**src/rtl/lsu_mem_master.sv**
```systemverilog
// Load/store master turning byte-addressed byte/half/word requests into word-wide memory cycles,
// with read-modify-write for sub-word stores. Optional perf counters under LSU_PERF_CNT_EN.
module lsu_mem_master #(
    parameter int ADDR_WIDTH = 32,
    parameter int MEM_WORD   = 32
) (
    input  logic                  clk,
    input  logic                  rst_n,
    input  logic                  req_valid,
    output logic                  req_ready,
    input  logic                  req_we,
    input  logic [1:0]            req_size,
    input  logic                  req_signed,
    input  logic [ADDR_WIDTH-1:0] req_addr,
    input  logic [MEM_WORD-1:0]   req_wdata,
    output logic                  rsp_valid,
    output logic [MEM_WORD-1:0]   rsp_rdata,
    output logic                  rsp_err,
    output logic [ADDR_WIDTH-1:0] mem_addr,
    output logic [MEM_WORD-1:0]   mem_w_data,
    output logic                  mem_w_ena,
    input  logic [MEM_WORD-1:0]   mem_r_data
`ifdef LSU_PERF_CNT_EN
    ,
    output logic [31:0]           ld_cnt,
    output logic [31:0]           st_cnt,
    output logic [15:0]           err_cnt
`endif
);

    // Handshake: a request is taken on a rising edge where req_valid && req_ready; the
    // requester holds req_* stable until then. rsp_valid is a one-cycle pulse, no backpressure.

    typedef enum logic [2:0] {
        S_IDLE,
        S_LOAD,
        S_RMW_RD,
        S_WRITE,
        S_RESP
    } state_t;

    state_t                state_q, state_d;
    logic [1:0]            lane_q, lane_d;
    logic [1:0]            size_q, size_d;
    logic                  signed_q, signed_d;
    logic                  we_q, we_d;
    logic [15:0]           wdata_q, wdata_d;
    logic [ADDR_WIDTH-1:0] mem_addr_q, mem_addr_d;
    logic [MEM_WORD-1:0]   mem_w_data_q, mem_w_data_d;
    logic                  rsp_valid_q, rsp_valid_d;
    logic [MEM_WORD-1:0]   rsp_rdata_q, rsp_rdata_d;
    logic                  rsp_err_q, rsp_err_d;

    logic                  misaligned;
    logic [7:0]            byte_sel;
    logic [15:0]           half_sel;
    logic [MEM_WORD-1:0]   load_data;
    logic [MEM_WORD-1:0]   merge_data;

    assign req_ready  = rst_n && (state_q == S_IDLE);
    assign mem_w_ena  = rst_n && (state_q == S_WRITE);
    assign rsp_valid  = rsp_valid_q;
    assign rsp_rdata  = rsp_rdata_q;
    assign rsp_err    = rsp_err_q;
    assign mem_addr   = mem_addr_q;
    assign mem_w_data = mem_w_data_q;

    assign misaligned = (req_size == 2'b11) ||
                        ((req_size == 2'b01) && req_addr[0]) ||
                        ((req_size == 2'b10) && (req_addr[1:0] != 2'b00));

    // Lane extraction for loads and lane merge for sub-word stores, both off the live read data.
    always_comb begin
        byte_sel   = mem_r_data[{lane_q, 3'b000} +: 8];
        half_sel   = lane_q[1] ? mem_r_data[31:16] : mem_r_data[15:0];
        load_data  = mem_r_data;
        merge_data = mem_r_data;
        case (size_q)
            2'b00: load_data = signed_q ? {{24{byte_sel[7]}}, byte_sel} : {24'h000000, byte_sel};
            2'b01: load_data = signed_q ? {{16{half_sel[15]}}, half_sel} : {16'h0000, half_sel};
            default: load_data = mem_r_data;
        endcase
        if (size_q == 2'b00) begin
            merge_data[{lane_q, 3'b000} +: 8] = wdata_q[7:0];
        end else begin
            merge_data[{lane_q[1], 4'b0000} +: 16] = wdata_q;
        end
    end

    always_comb begin
        state_d      = state_q;
        lane_d       = lane_q;
        size_d       = size_q;
        signed_d     = signed_q;
        we_d         = we_q;
        wdata_d      = wdata_q;
        mem_addr_d   = mem_addr_q;
        mem_w_data_d = mem_w_data_q;
        rsp_valid_d  = 1'b0;
        rsp_rdata_d  = rsp_rdata_q;
        rsp_err_d    = rsp_err_q;
        case (state_q)
            S_IDLE: begin
                if (req_valid && req_ready) begin
                    lane_d     = req_addr[1:0];
                    size_d     = req_size;
                    signed_d   = req_signed;
                    we_d       = req_we;
                    wdata_d    = req_wdata[15:0];
                    mem_addr_d = {2'b00, req_addr[ADDR_WIDTH-1:2]};
                    if (misaligned) begin
                        state_d     = S_RESP;
                        rsp_valid_d = 1'b1;
                        rsp_err_d   = 1'b1;
                        rsp_rdata_d = '0;
                    end else if (!req_we) begin
                        state_d = S_LOAD;
                    end else if (req_size == 2'b10) begin
                        mem_w_data_d = req_wdata;
                        state_d      = S_WRITE;
                    end else begin
                        state_d = S_RMW_RD;
                    end
                end
            end
            S_LOAD: begin
                rsp_rdata_d = load_data;
                rsp_err_d   = 1'b0;
                rsp_valid_d = 1'b1;
                state_d     = S_RESP;
            end
            S_RMW_RD: begin
                mem_w_data_d = merge_data;
                state_d      = S_WRITE;
            end
            S_WRITE: begin
                rsp_rdata_d = '0;
                rsp_err_d   = 1'b0;
                rsp_valid_d = 1'b1;
                state_d     = S_RESP;
            end
            S_RESP: begin
                state_d = S_IDLE;
            end
            default: begin
                state_d = S_IDLE;
            end
        endcase
    end

    always_ff @(posedge clk) begin
        if (!rst_n) begin
            state_q      <= S_IDLE;
            lane_q       <= 2'b00;
            size_q       <= 2'b00;
            signed_q     <= 1'b0;
            we_q         <= 1'b0;
            wdata_q      <= '0;
            mem_addr_q   <= '0;
            mem_w_data_q <= '0;
            rsp_valid_q  <= 1'b0;
            rsp_rdata_q  <= '0;
            rsp_err_q    <= 1'b0;
        end else begin
            state_q      <= state_d;
            lane_q       <= lane_d;
            size_q       <= size_d;
            signed_q     <= signed_d;
            we_q         <= we_d;
            wdata_q      <= wdata_d;
            mem_addr_q   <= mem_addr_d;
            mem_w_data_q <= mem_w_data_d;
            rsp_valid_q  <= rsp_valid_d;
            rsp_rdata_q  <= rsp_rdata_d;
            rsp_err_q    <= rsp_err_d;
        end
    end

`ifdef LSU_PERF_CNT_EN
    logic [31:0] ld_cnt_q;
    logic [31:0] st_cnt_q;
    logic [15:0] err_cnt_q;

    // Counted as the RESP cycle retires, so each response bumps exactly one counter.
    always_ff @(posedge clk) begin
        if (!rst_n) begin
            ld_cnt_q  <= '0;
            st_cnt_q  <= '0;
            err_cnt_q <= '0;
        end else if (state_q == S_RESP) begin
            if (rsp_err_q) begin
                err_cnt_q <= err_cnt_q + 16'd1;
            end else if (we_q) begin
                st_cnt_q <= st_cnt_q + 32'd1;
            end else begin
                ld_cnt_q <= ld_cnt_q + 32'd1;
            end
        end
    end

    assign ld_cnt  = ld_cnt_q;
    assign st_cnt  = st_cnt_q;
    assign err_cnt = err_cnt_q;
`endif

endmodule

```
**config.mk**
```make
export PLATFORM = asap7
export DESIGN_NAME = lsu_mem_master
export DESIGN_NICKNAME = d
export VERILOG_FILES = /design/src/rtl/lsu_mem_master.sv
export SDC_FILE = /design/constraint.sdc
export NUM_CORES = 1
export LEC_CHECK = 0
export BUFFER_PORTS_ARGS = -buffer_cell BUFx4_ASAP7_75t_R
export CORE_UTILIZATION = 58
export CORNER = BC
export DETAILED_ROUTE_END_ITERATION = 10
export PLACE_DENSITY = 0.95
export SYNTH_ARGS = -nofsm -noshare
export SYNTH_HDL_FRONTEND = slang
export SYNTH_SLANG_ARGS = --single-unit
```
**constraint.sdc**
```tcl
# times in ps, capacitances in fF
create_clock -name clk -period 640 [get_ports clk]
set_clock_uncertainty 10 [all_clocks]
set_input_delay 96 -clock clk [delete_from_list [all_inputs] [get_ports clk]]
set_output_delay 96 -clock clk [all_outputs]
set_load 5 [all_outputs]
```
==> impl_metrics.toml, run 1 <==
[logic_synthesis]
synthCells = 754
synth_seq_area_share_pct = 38.3
synth.distinct_cells = 30
syn_area_per_cell_um2 = 0.121
ys_warn_count = 1
synth-seq-cells = 120
syn-cell-area_um2 = 91.5

[routing]
wl_per_cell_um = 2.22
route.m3.wl_um = 1050
drc = 0
drtPass1Iterations = 4
m2_length_um = 743
num_vias = 7861
routed_wl_um = 2260
drt-vias-per-instance = 7.74
antenna_left = 0
drt_iter0_markers = 335
route.m4.wl_um = 354

[critical_path]
crit_chain = "BUFx4 > INVx1 > OR3x1 > AND3x1 > AO21x1"
required_ps = 683
crit_path_max_incr_delay_ps = 117
r2r_cells = 6
slowest_stage = "OR3x1"
worst-path-max-fanout = 114
start_kind = "input port"
critPathKind = "in2reg"
critPathCaptureType = "flip-flop"
critPathArrivalTime_ps = 399

[global_route]
grt_pass1_wl_um = 3500
grtUsageTotal_pct = 13.0
grt_pass1_vias = 7012
grt_max_degree = 115
overflow = 0

[cts]
cts_tree = "done"
htreeDepth = 4
holdBufCountCts = 0
cts_max_path_buffers = 2
cts_sinks = 120
clk_pin_slew_worst_paths_ps = 10
root_buffer = "BUFx4"
insertion_delay_ps = 61
cts_inserted_buffers = 17
cts_resized = 0
cts_setup_buffers = 0

[floorplan]
die_area_um2 = 212
coreArea_um2 = 156
ioPinCount = 203
die-width_um = 14.6
fp-row-count = 46
start_util_pct = 58.8
die_y_um = 14.6

[placement]
gp_congestion = 0.599
dp_cells = 985
port_buffers = 200
hpwl_um = 1660
place_area_um2 = 110

[final_layout]
final_common_cell = "BUFx4"
final_cell_area_um2 = 116
instances_no_fill = 1016
drive_gt1_share_pct = 42.1
final_cell_mix = "201 x BUFx4, 130 x INVx1, 120 x DFFHQNx1, 98 x AO21x1, 59 x AND3x1"
nets = 1015
n_antenna_cell = 0
syn_to_final_growth_pct = 26.4

[sta]
fin_crit_ps = 356
setup_viol = 0
fin_setup_tns_ps = 0
finalCritPeriodShare_pct = 55.6
tightest_slew_ps = 277
final-hold-violation-count = 0
relSlewSlack_pct = 13.3
drv_slew = 0
rsz0062_at_grt = "false"
fmax_mhz = 2810

[flow_run]
cap_viol_max_count = 0

[hold_path]
hp-class = "reg2reg"
worstHoldPathCells = 1

[pwr]
power.leakage_nw = 78.0
vdd_drop_max_uv = 2410
powerDensity_nw_per_um2 = 7820

[status]
status = "finished, final reports clean"
[flip-flops by register name (all words and copies together), names as in the netlist]
register and flops:
mem_addr 30, rsp_err 1, signed_q 1, lane_q 2, rsp_valid 1, state_q 3, rsp_rdata 32, size_q 2
wdata_q 16, mem_w_data 32
[stage by stage]
stage | util, % | hold WS, ps | power [W] | worst slack (ps)
after global routing | 74.3 | 26.1 | 0.000923 | 283
after detailed placement | 70.8 | 25.3 | 0.000567 | 241
after floorplan | - | 24.4 | 0.000506 | 319
after global placement | 70.6 | 25.2 | 0.000564 | 246
after CTS | 74.3 | 25.6 | 0.000902 | 300
final | 74.3 | 25.5 | 0.000903 | 284
[cell families (layout without fill, tap and decap cells)]
family | count (synthesis) | count (layout) | synth area share [%]
AO/OA/AOI/OAI | 309 | 309 | 37.4
buffers and inverters | 196 | 365 | 11.7
flip-flops | 120 | 120 | 38.3
AND/OR/NAND/NOR | 128 | 128 | 12.5
other | 1 | 2 | 0.0478
[cells in the mapped netlist, drive strengths merged]
master,number,area (um^2)
AO32,22,2.57
OR2,12,1.05
BUF,65,4.96
DFFHQN,120,35.0
OA21,45,4.59
OAI21,32,3.73
OA211,52,6.07
OAI22,9,1.31
OA222,7,1.22
AOI211,1,0.175
OR3,3,0.262
AO21,98,8.57
INV,131,5.76
AND2,26,2.27
OA22,8,1.17
AND3,60,5.37
TIELO,1,0.0437
AOI21,9,1.05
NAND2,15,1.37
AO221,24,3.50
AOI22,2,0.292
AND4,2,0.204
NOR2,10,0.933
[cell type report]
class	instances	area, um^2
multi-input cells	437	45.8
fillers	719	40.0
flip-flops and latches	120	35.0
repair buffers	203	20.8
inverters	131	5.76
clock buffers	27	5.16
well taps	92	2.68
clock inverters	4	0.292
tie cells	2	0.0875
[routing by layer]
metal	up-vias	share of wire [%]	GRT usage, %
M3	723	47	24.9
M6	0	0	0
M1	2950	-	-
M2	4060	33	27.9
M5	2	4.8	4.66
M4	126	16	6.12
M7	-	0	0
[final timing paths]
path                                    start            end  slack, ps
worst max register to register      lane_q[1]  rsp_rdata[19]        294
worst max-delay path                    rst_n    wdata_q[10]        284
worst min-delay path            rsp_rdata[12]  rsp_rdata[12]         26
worst min register to register  rsp_rdata[12]  rsp_rdata[12]         26
[critical path: cells and delay by family]
family / cells / cell delay [ps]
buffers and inverters: 2 / 86
and+or+nand+nor: 2 / 156
AOI/OAI and AO/OA: 1 / 16
[power breakdown]
group / leakage [nW] / switching (W) / internal [W]
Combinational: 53.3 / 0.000120 / 0.000111
Clock: 5.02 / 0.000118 / 0.000223
Sequential: 19.6 / 0.0000143 / 0.000317
Total: 78.0 / 0.000253 / 0.000651
Power figures use the tool's default switching activity.
==> run 2: changes to the inputs <==
CORE_UTILIZATION = 54   (was 58)
PLACE_DENSITY = 0.94   (was 0.95)
clock period = 351 ps   (was 640 ps; I/O delays follow)
==> run 2 against run 1 <==
Sequential share of layout area decreased by 1.1 points. Register-to-register slack worse by 240 ps. Flip-flop and latch count stayed put. Cell count grew 5.5%. Largest power group unchanged. Final area is 3.9% higher. Total power is 89% higher. Critical path depth unchanged. Combinational power increased by 87%. Critical endpoint is now rsp_rdata[22]. Critical path type is now reg2reg.
==> impl_metrics.toml, run 2 (synthesis gave the netlist of run 1 again) <==
[sta]
fin_crit_ps = 292
final-hold-violation-count = 0
tightest_slew_ps = 142
setup_viol = 0
rsz0062_at_grt = "false"
fin_setup_tns_ps = 0
finalCritPeriodShare_pct = 83.3
relSlewSlack_pct = 55.8
fmax_mhz = 3420
setup_ws_ps = 58.7
drv_slew = 0

[routing]
wl_per_cell_um = 2.31
drtPass1Iterations = 5
drt-vias-per-instance = 7.62
antenna_left = 0
m2_length_um = 787
drt_iter0_markers = 318
route.m4.wl_um = 401
drc = 0
route.m3.wl_um = 1180
highest_layer = "M6"
num_vias = 8171
routed_wl_um = 2470

[placement]
hpwl_um = 1730
gp_congestion = 0.587
port_buffers = 200
preCtsSetupSlack_ps = 63.7
dp_cells = 991

[cts]
insertion_delay_ps = 62
cts_max_path_buffers = 2
clk_pin_slew_worst_paths_ps = 12
cts_sinks = 120
cts_tree = "done"
cts_setup_buffers = 0
htreeDepth = 4
cts_inserted_buffers = 17
root_buffer = "BUFx4"

[global_route]
grt_pass1_wl_um = 3720
grt_pass1_vias = 7409
grtUsageTotal_pct = 12.8
grt_max_degree = 77
overflow = 0

[critical_path]
reg2reg_from = "lane_q[0]"
required_ps = 399
critical_path.startpoint = "lane_q[0]"
critPathKind = "reg2reg"
critPathCaptureType = "flip-flop"
critPathArrivalTime_ps = 340
start_kind = "flip-flop"
worst-path-max-fanout = 21

[final_layout]
syn_to_final_growth_pct = 31.3
drive_gt1_share_pct = 45.3
nets = 1068
n_antenna_cell = 0
instances_no_fill = 1072
final_cell_mix = "201 x BUFx4, 130 x INVx1, 120 x DFFHQNx1, 98 x AO21x1, 59 x AND3x1"
final_common_cell = "BUFx4"

[floorplan]
die_y_um = 15.0
fp-row-count = 47
start_util_pct = 55.6
die_area_um2 = 225
ioPinCount = 203
die-width_um = 15.0
coreArea_um2 = 164

[hold_path]
min_from = "req_wdata[5]"
hp-class = "in2reg"

[pwr]
vdd_drop_max_uv = 4360
powerDensity_nw_per_um2 = 14200
power.total_w = 0.00171
power.leakage_nw = 81.1

[status]
status = "finished, final reports clean"

[flow_run]
cap_viol_max_count = 0
run 2: cell types whose count changed in the layout (fill, tap and decap cells not counted):
cell / previous run / this run
BUFx2: 3 / 50
BUFx12: 1 / 4
BUFx3: 2 / 5
BUFx4f: 4 / 1
INVx3: 5 / 7
BUFx6f: 0 / 1
INVx6: 0 / 1
run 2: worst max-delay path, cell delays in order, from the launching register on:
cell,delay [ps]
DFFHQNx1,77
INVx3,34
AO21x1,26
AOI22x1,27
AOI211x1,69
AO221x1,39
run 2: final cells by class:
cell class | instances | area, um^2
Clock buffer | 25 | 5.37
Clock inverter | 7 | 0.554
Fill cell | 749 | 44.4
Inverter | 131 | 5.76
Multi-Input combinational cell | 437 | 45.8
Sequential cell | 120 | 35.0
Tap cell | 94 | 2.74
Tie cell | 2 | 0.0875
Timing Repair Buffer | 256 | 24.8
run 2: path summary, 6_finish.rpt:
path                                      end  slack (ps)  depth (start not counted)
worst max-delay path            rsp_rdata[22]          59                          5
worst max register to register  rsp_rdata[22]          59                          5
worst min register to register  rsp_rdata[12]          26                          1
worst min-delay path               wdata_q[5]           2                          2
run 2: layer usage:
layer | global-route usage [%] | vias to the layer above
M4 | 6.42 | 120
M2 | 27.1 | 4155
M7 | 0 | -
M6 | 0 | 0
M5 | 4.07 | 2
M3 | 25.3 | 837
M1 | - | 3057
run 2: metrics by stage:
stage | utilization, % | hold WS (ps) | instance area (um^2)
global route | 73.0 | 0.229 | 120
global placement | 67.1 | 25.1 | 110
CTS | 72.3 | 0.00885 | 119
floorplan | - | 24.4 | 91.5
detailed placement | 67.3 | 25.7 | 111
finish | 73.0 | 2.32 | 120
run 2: repair_timing:
action,CTS,global route
hold buffers,33,16
endpoints found under the hold margin,33,16
resized for setup,0,0
run 2: where the power goes:
group / leakage [nW] / total [W] / internal (W) / switching (W)
Clock: 5.56 / 0.000675 / 0.000442 / 0.000233
Sequential: 19.6 / 0.000603 / 0.000577 / 0.0000265
Combinational: 55.9 / 0.000433 / 0.000207 / 0.000225
==> run 3: changes to the inputs <==
ABC_AREA = 1   (was not set)
CORE_UTILIZATION = 56   (was 54)
clock period = 290 ps   (was 351 ps; I/O delays follow)
==> run 3 against run 2 <==
Synthesized cell count increased by 29%. Critical path depth grew 2. Flip-flop and latch count stayed put. Highest routed layer is now M7. Global-route usage is 0.75 points higher. Routed wire length increased by 19%. Clock power up 30%. Combinational power rose by 39%.
==> impl_metrics.toml, run 3 <==
[status]
status = "finished, final reports clean"

[floorplan]
coreArea_um2 = 198
fp-row-count = 52
start_util_pct = 56.7
die-width_um = 16.2
ioPinCount = 203
die_area_um2 = 261
die_y_um = 16.2

[routing]
drt_iter0_markers = 300
num_vias = 9656
routed_wl_um = 2940
drtPass1Iterations = 4
drt-vias-per-instance = 7.28
drc = 0
wl_per_cell_um = 2.22
antenna_left = 0

[final_layout]
syn_to_final_growth_pct = 27.0
nFillCells = 903
regArea_um2 = 35.0
nets = 1312
final_common_cell = "BUFx4"
drive_gt1_share_pct = 31.3
multi_input_area_um2 = 62.7
instances_no_fill = 1326
final_cell_mix = "201 x BUFx4, 156 x INVx1, 125 x OAI21x1, 119 x DFFHQNx1, 97 x NAND2x1"
n_antenna_cell = 0
final_cell_area_um2 = 142

[critical_path]
critPathKind = "reg2reg"
reg2reg_from = "state_q[2]"
critPathCaptureType = "flip-flop"
crit_top_cell = "NAND2x1"
critPathArrivalTime_ps = 294
start_kind = "flip-flop"
crit_buf_inv = 1
critical_path.startpoint = "state_q[2]"
worst-path-max-fanout = 42
crit_path_max_incr_delay_ps = 50
crit_chain = "AND3x1 > OAI21x1 > NAND2x1 > NOR2x2 > BUFx6f > NAND2x1 > AOI21x1"
required_ps = 333
slowest_stage = "DFFHQNx1"
path_delay_family = "simple AND/OR/NAND/NOR gates"

[sta]
drv_slew = 0
finalCritPeriodShare_pct = 86.5
final-hold-violation-count = 0
relSlewSlack_pct = 31.1
fin_setup_tns_ps = 0
fmax_mhz = 3980
tightest_slew_ps = 220
fin_crit_ps = 251
setup_viol = 0
rsz0062_at_grt = "false"
hold-worst-slack_ps = 2.52

[logic_synthesis]
synth-seq-cells = 120
syn-cell-area_um2 = 112
synth_seq_area_share_pct = 31.2
syn_area_per_cell_um2 = 0.115
synth_top_cells_by_count = "156 x INVx1, 125 x OAI21x1, 120 x DFFHQNx1"
synth_top_area_share_pct = 31.2
yosysTopAreaCell = "DFFHQNx1"
ys_warn_count = 1
synthCells = 975
synth_area_leaders = "DFFHQNx1 31%, OAI21x1 13%, AOI21x1 8.8%, NAND2x1 7.6%, AO21x1 6.7%"
synth_most_common_cell = "INVx1"
synth.distinct_cells = 30
ys_async_sr_fraction_pct = 0
synth_ff_type = "DFFHQNx1"

[cts]
cts_resized = 0
insertion_delay_ps = 62
clk_pin_slew_worst_paths_ps = 12
cts_inserted_buffers = 17
cts_max_path_buffers = 2
root_buffer = "BUFx4"
htreeDepth = 4
cts_sinks = 120
cts_tree = "done"

[placement]
gp_congestion = 0.636
place_area_um2 = 131
dp_cells = 1229
port_buffers = 200
hpwl_um = 2130

[flow_run]
cap_viol_max_count = 0

[pwr]
power.leakage_nw = 93.9
vdd_drop_max_uv = 6680
powerDensity_nw_per_um2 = 15300
power.total_w = 0.00218

[hold_path]
hp-class = "in2reg"
min_from = "req_addr[11]"

[global_route]
grt_max_degree = 69
overflow = 0
grt_pass1_vias = 8930
grtUsageTotal_pct = 13.6
grt_pass1_wl_um = 4540
[run 3: repair_timing]
action | CTS | global route
setup buffers | 0 | 0
hold buffers | 60 | 5
hold endpoints to repair | 53 | 5
[run 3: cell type report]
| class | instances | share of cell area, % |
|---|---|---|
| Sequential cell | 120 | 24.6 |
| Multi-Input combinational cell | 615 | 44.0 |
| Tap cell | 104 | 2.13 |
| Inverter | 164 | 5.32 |
| Timing Repair Buffer | 289 | 19.4 |
| Tie cell | 2 | 0.0614 |
| Clock buffer | 27 | 4.18 |
| Clock inverter | 5 | 0.297 |
[run 3: logic make-up after synthesis]
| group | after synthesis | synth area share, % |
|---|---|---|
| buf+inv | 239 | 13.0 |
| other cells | 1 | 0.0390 |
| flops | 120 | 31.2 |
| compound gates | 363 | 35.9 |
| simple gates | 252 | 19.9 |
[run 3: report_power, final]
part | internal [W] | switching, W | total (W)
logic | 0.000244 | 0.000360 | 0.000603
registers | 0.000679 | 0.0000216 | 0.000700
clock network | 0.000593 | 0.000286 | 0.000879
[run 3: layer usage]
metal,GRT usage (%),wire (um),vias to the layer above
M7,0.283,7,-
M6,0,0,2
M5,3.44,96,2
M4,6.83,489,136
M3,27.1,1420,884
M2,28.7,924,4988
M1,-,-,3644
[run 3: per-stage QoR]
step | utilization [%] | setup WS [ps]
floorplan | - | 77.1
global placement | 66.3 | 44.5
detailed placement | 66.3 | 41.9
CTS | 71.8 | 42.2
global route | 72.0 | 32.2
finish | 72.0 | 39.0
[run 3: tightest hold or removal path, delay by kind of cell]
kind                   cells  cell delay [ps]
buffers and inverters      2               28
AOI/OAI and AO/OA          1               14
[run 3: worst paths after layout]
check | end | slack (ps) | cells after the start
worst min register to register | rsp_rdata[5] | 34 | 3
worst min-delay path | mem_addr[9] | 3 | 3
worst max register to register | mem_w_data[12] | 39 | 7
worst max-delay path | mem_w_data[12] | 39 | 7
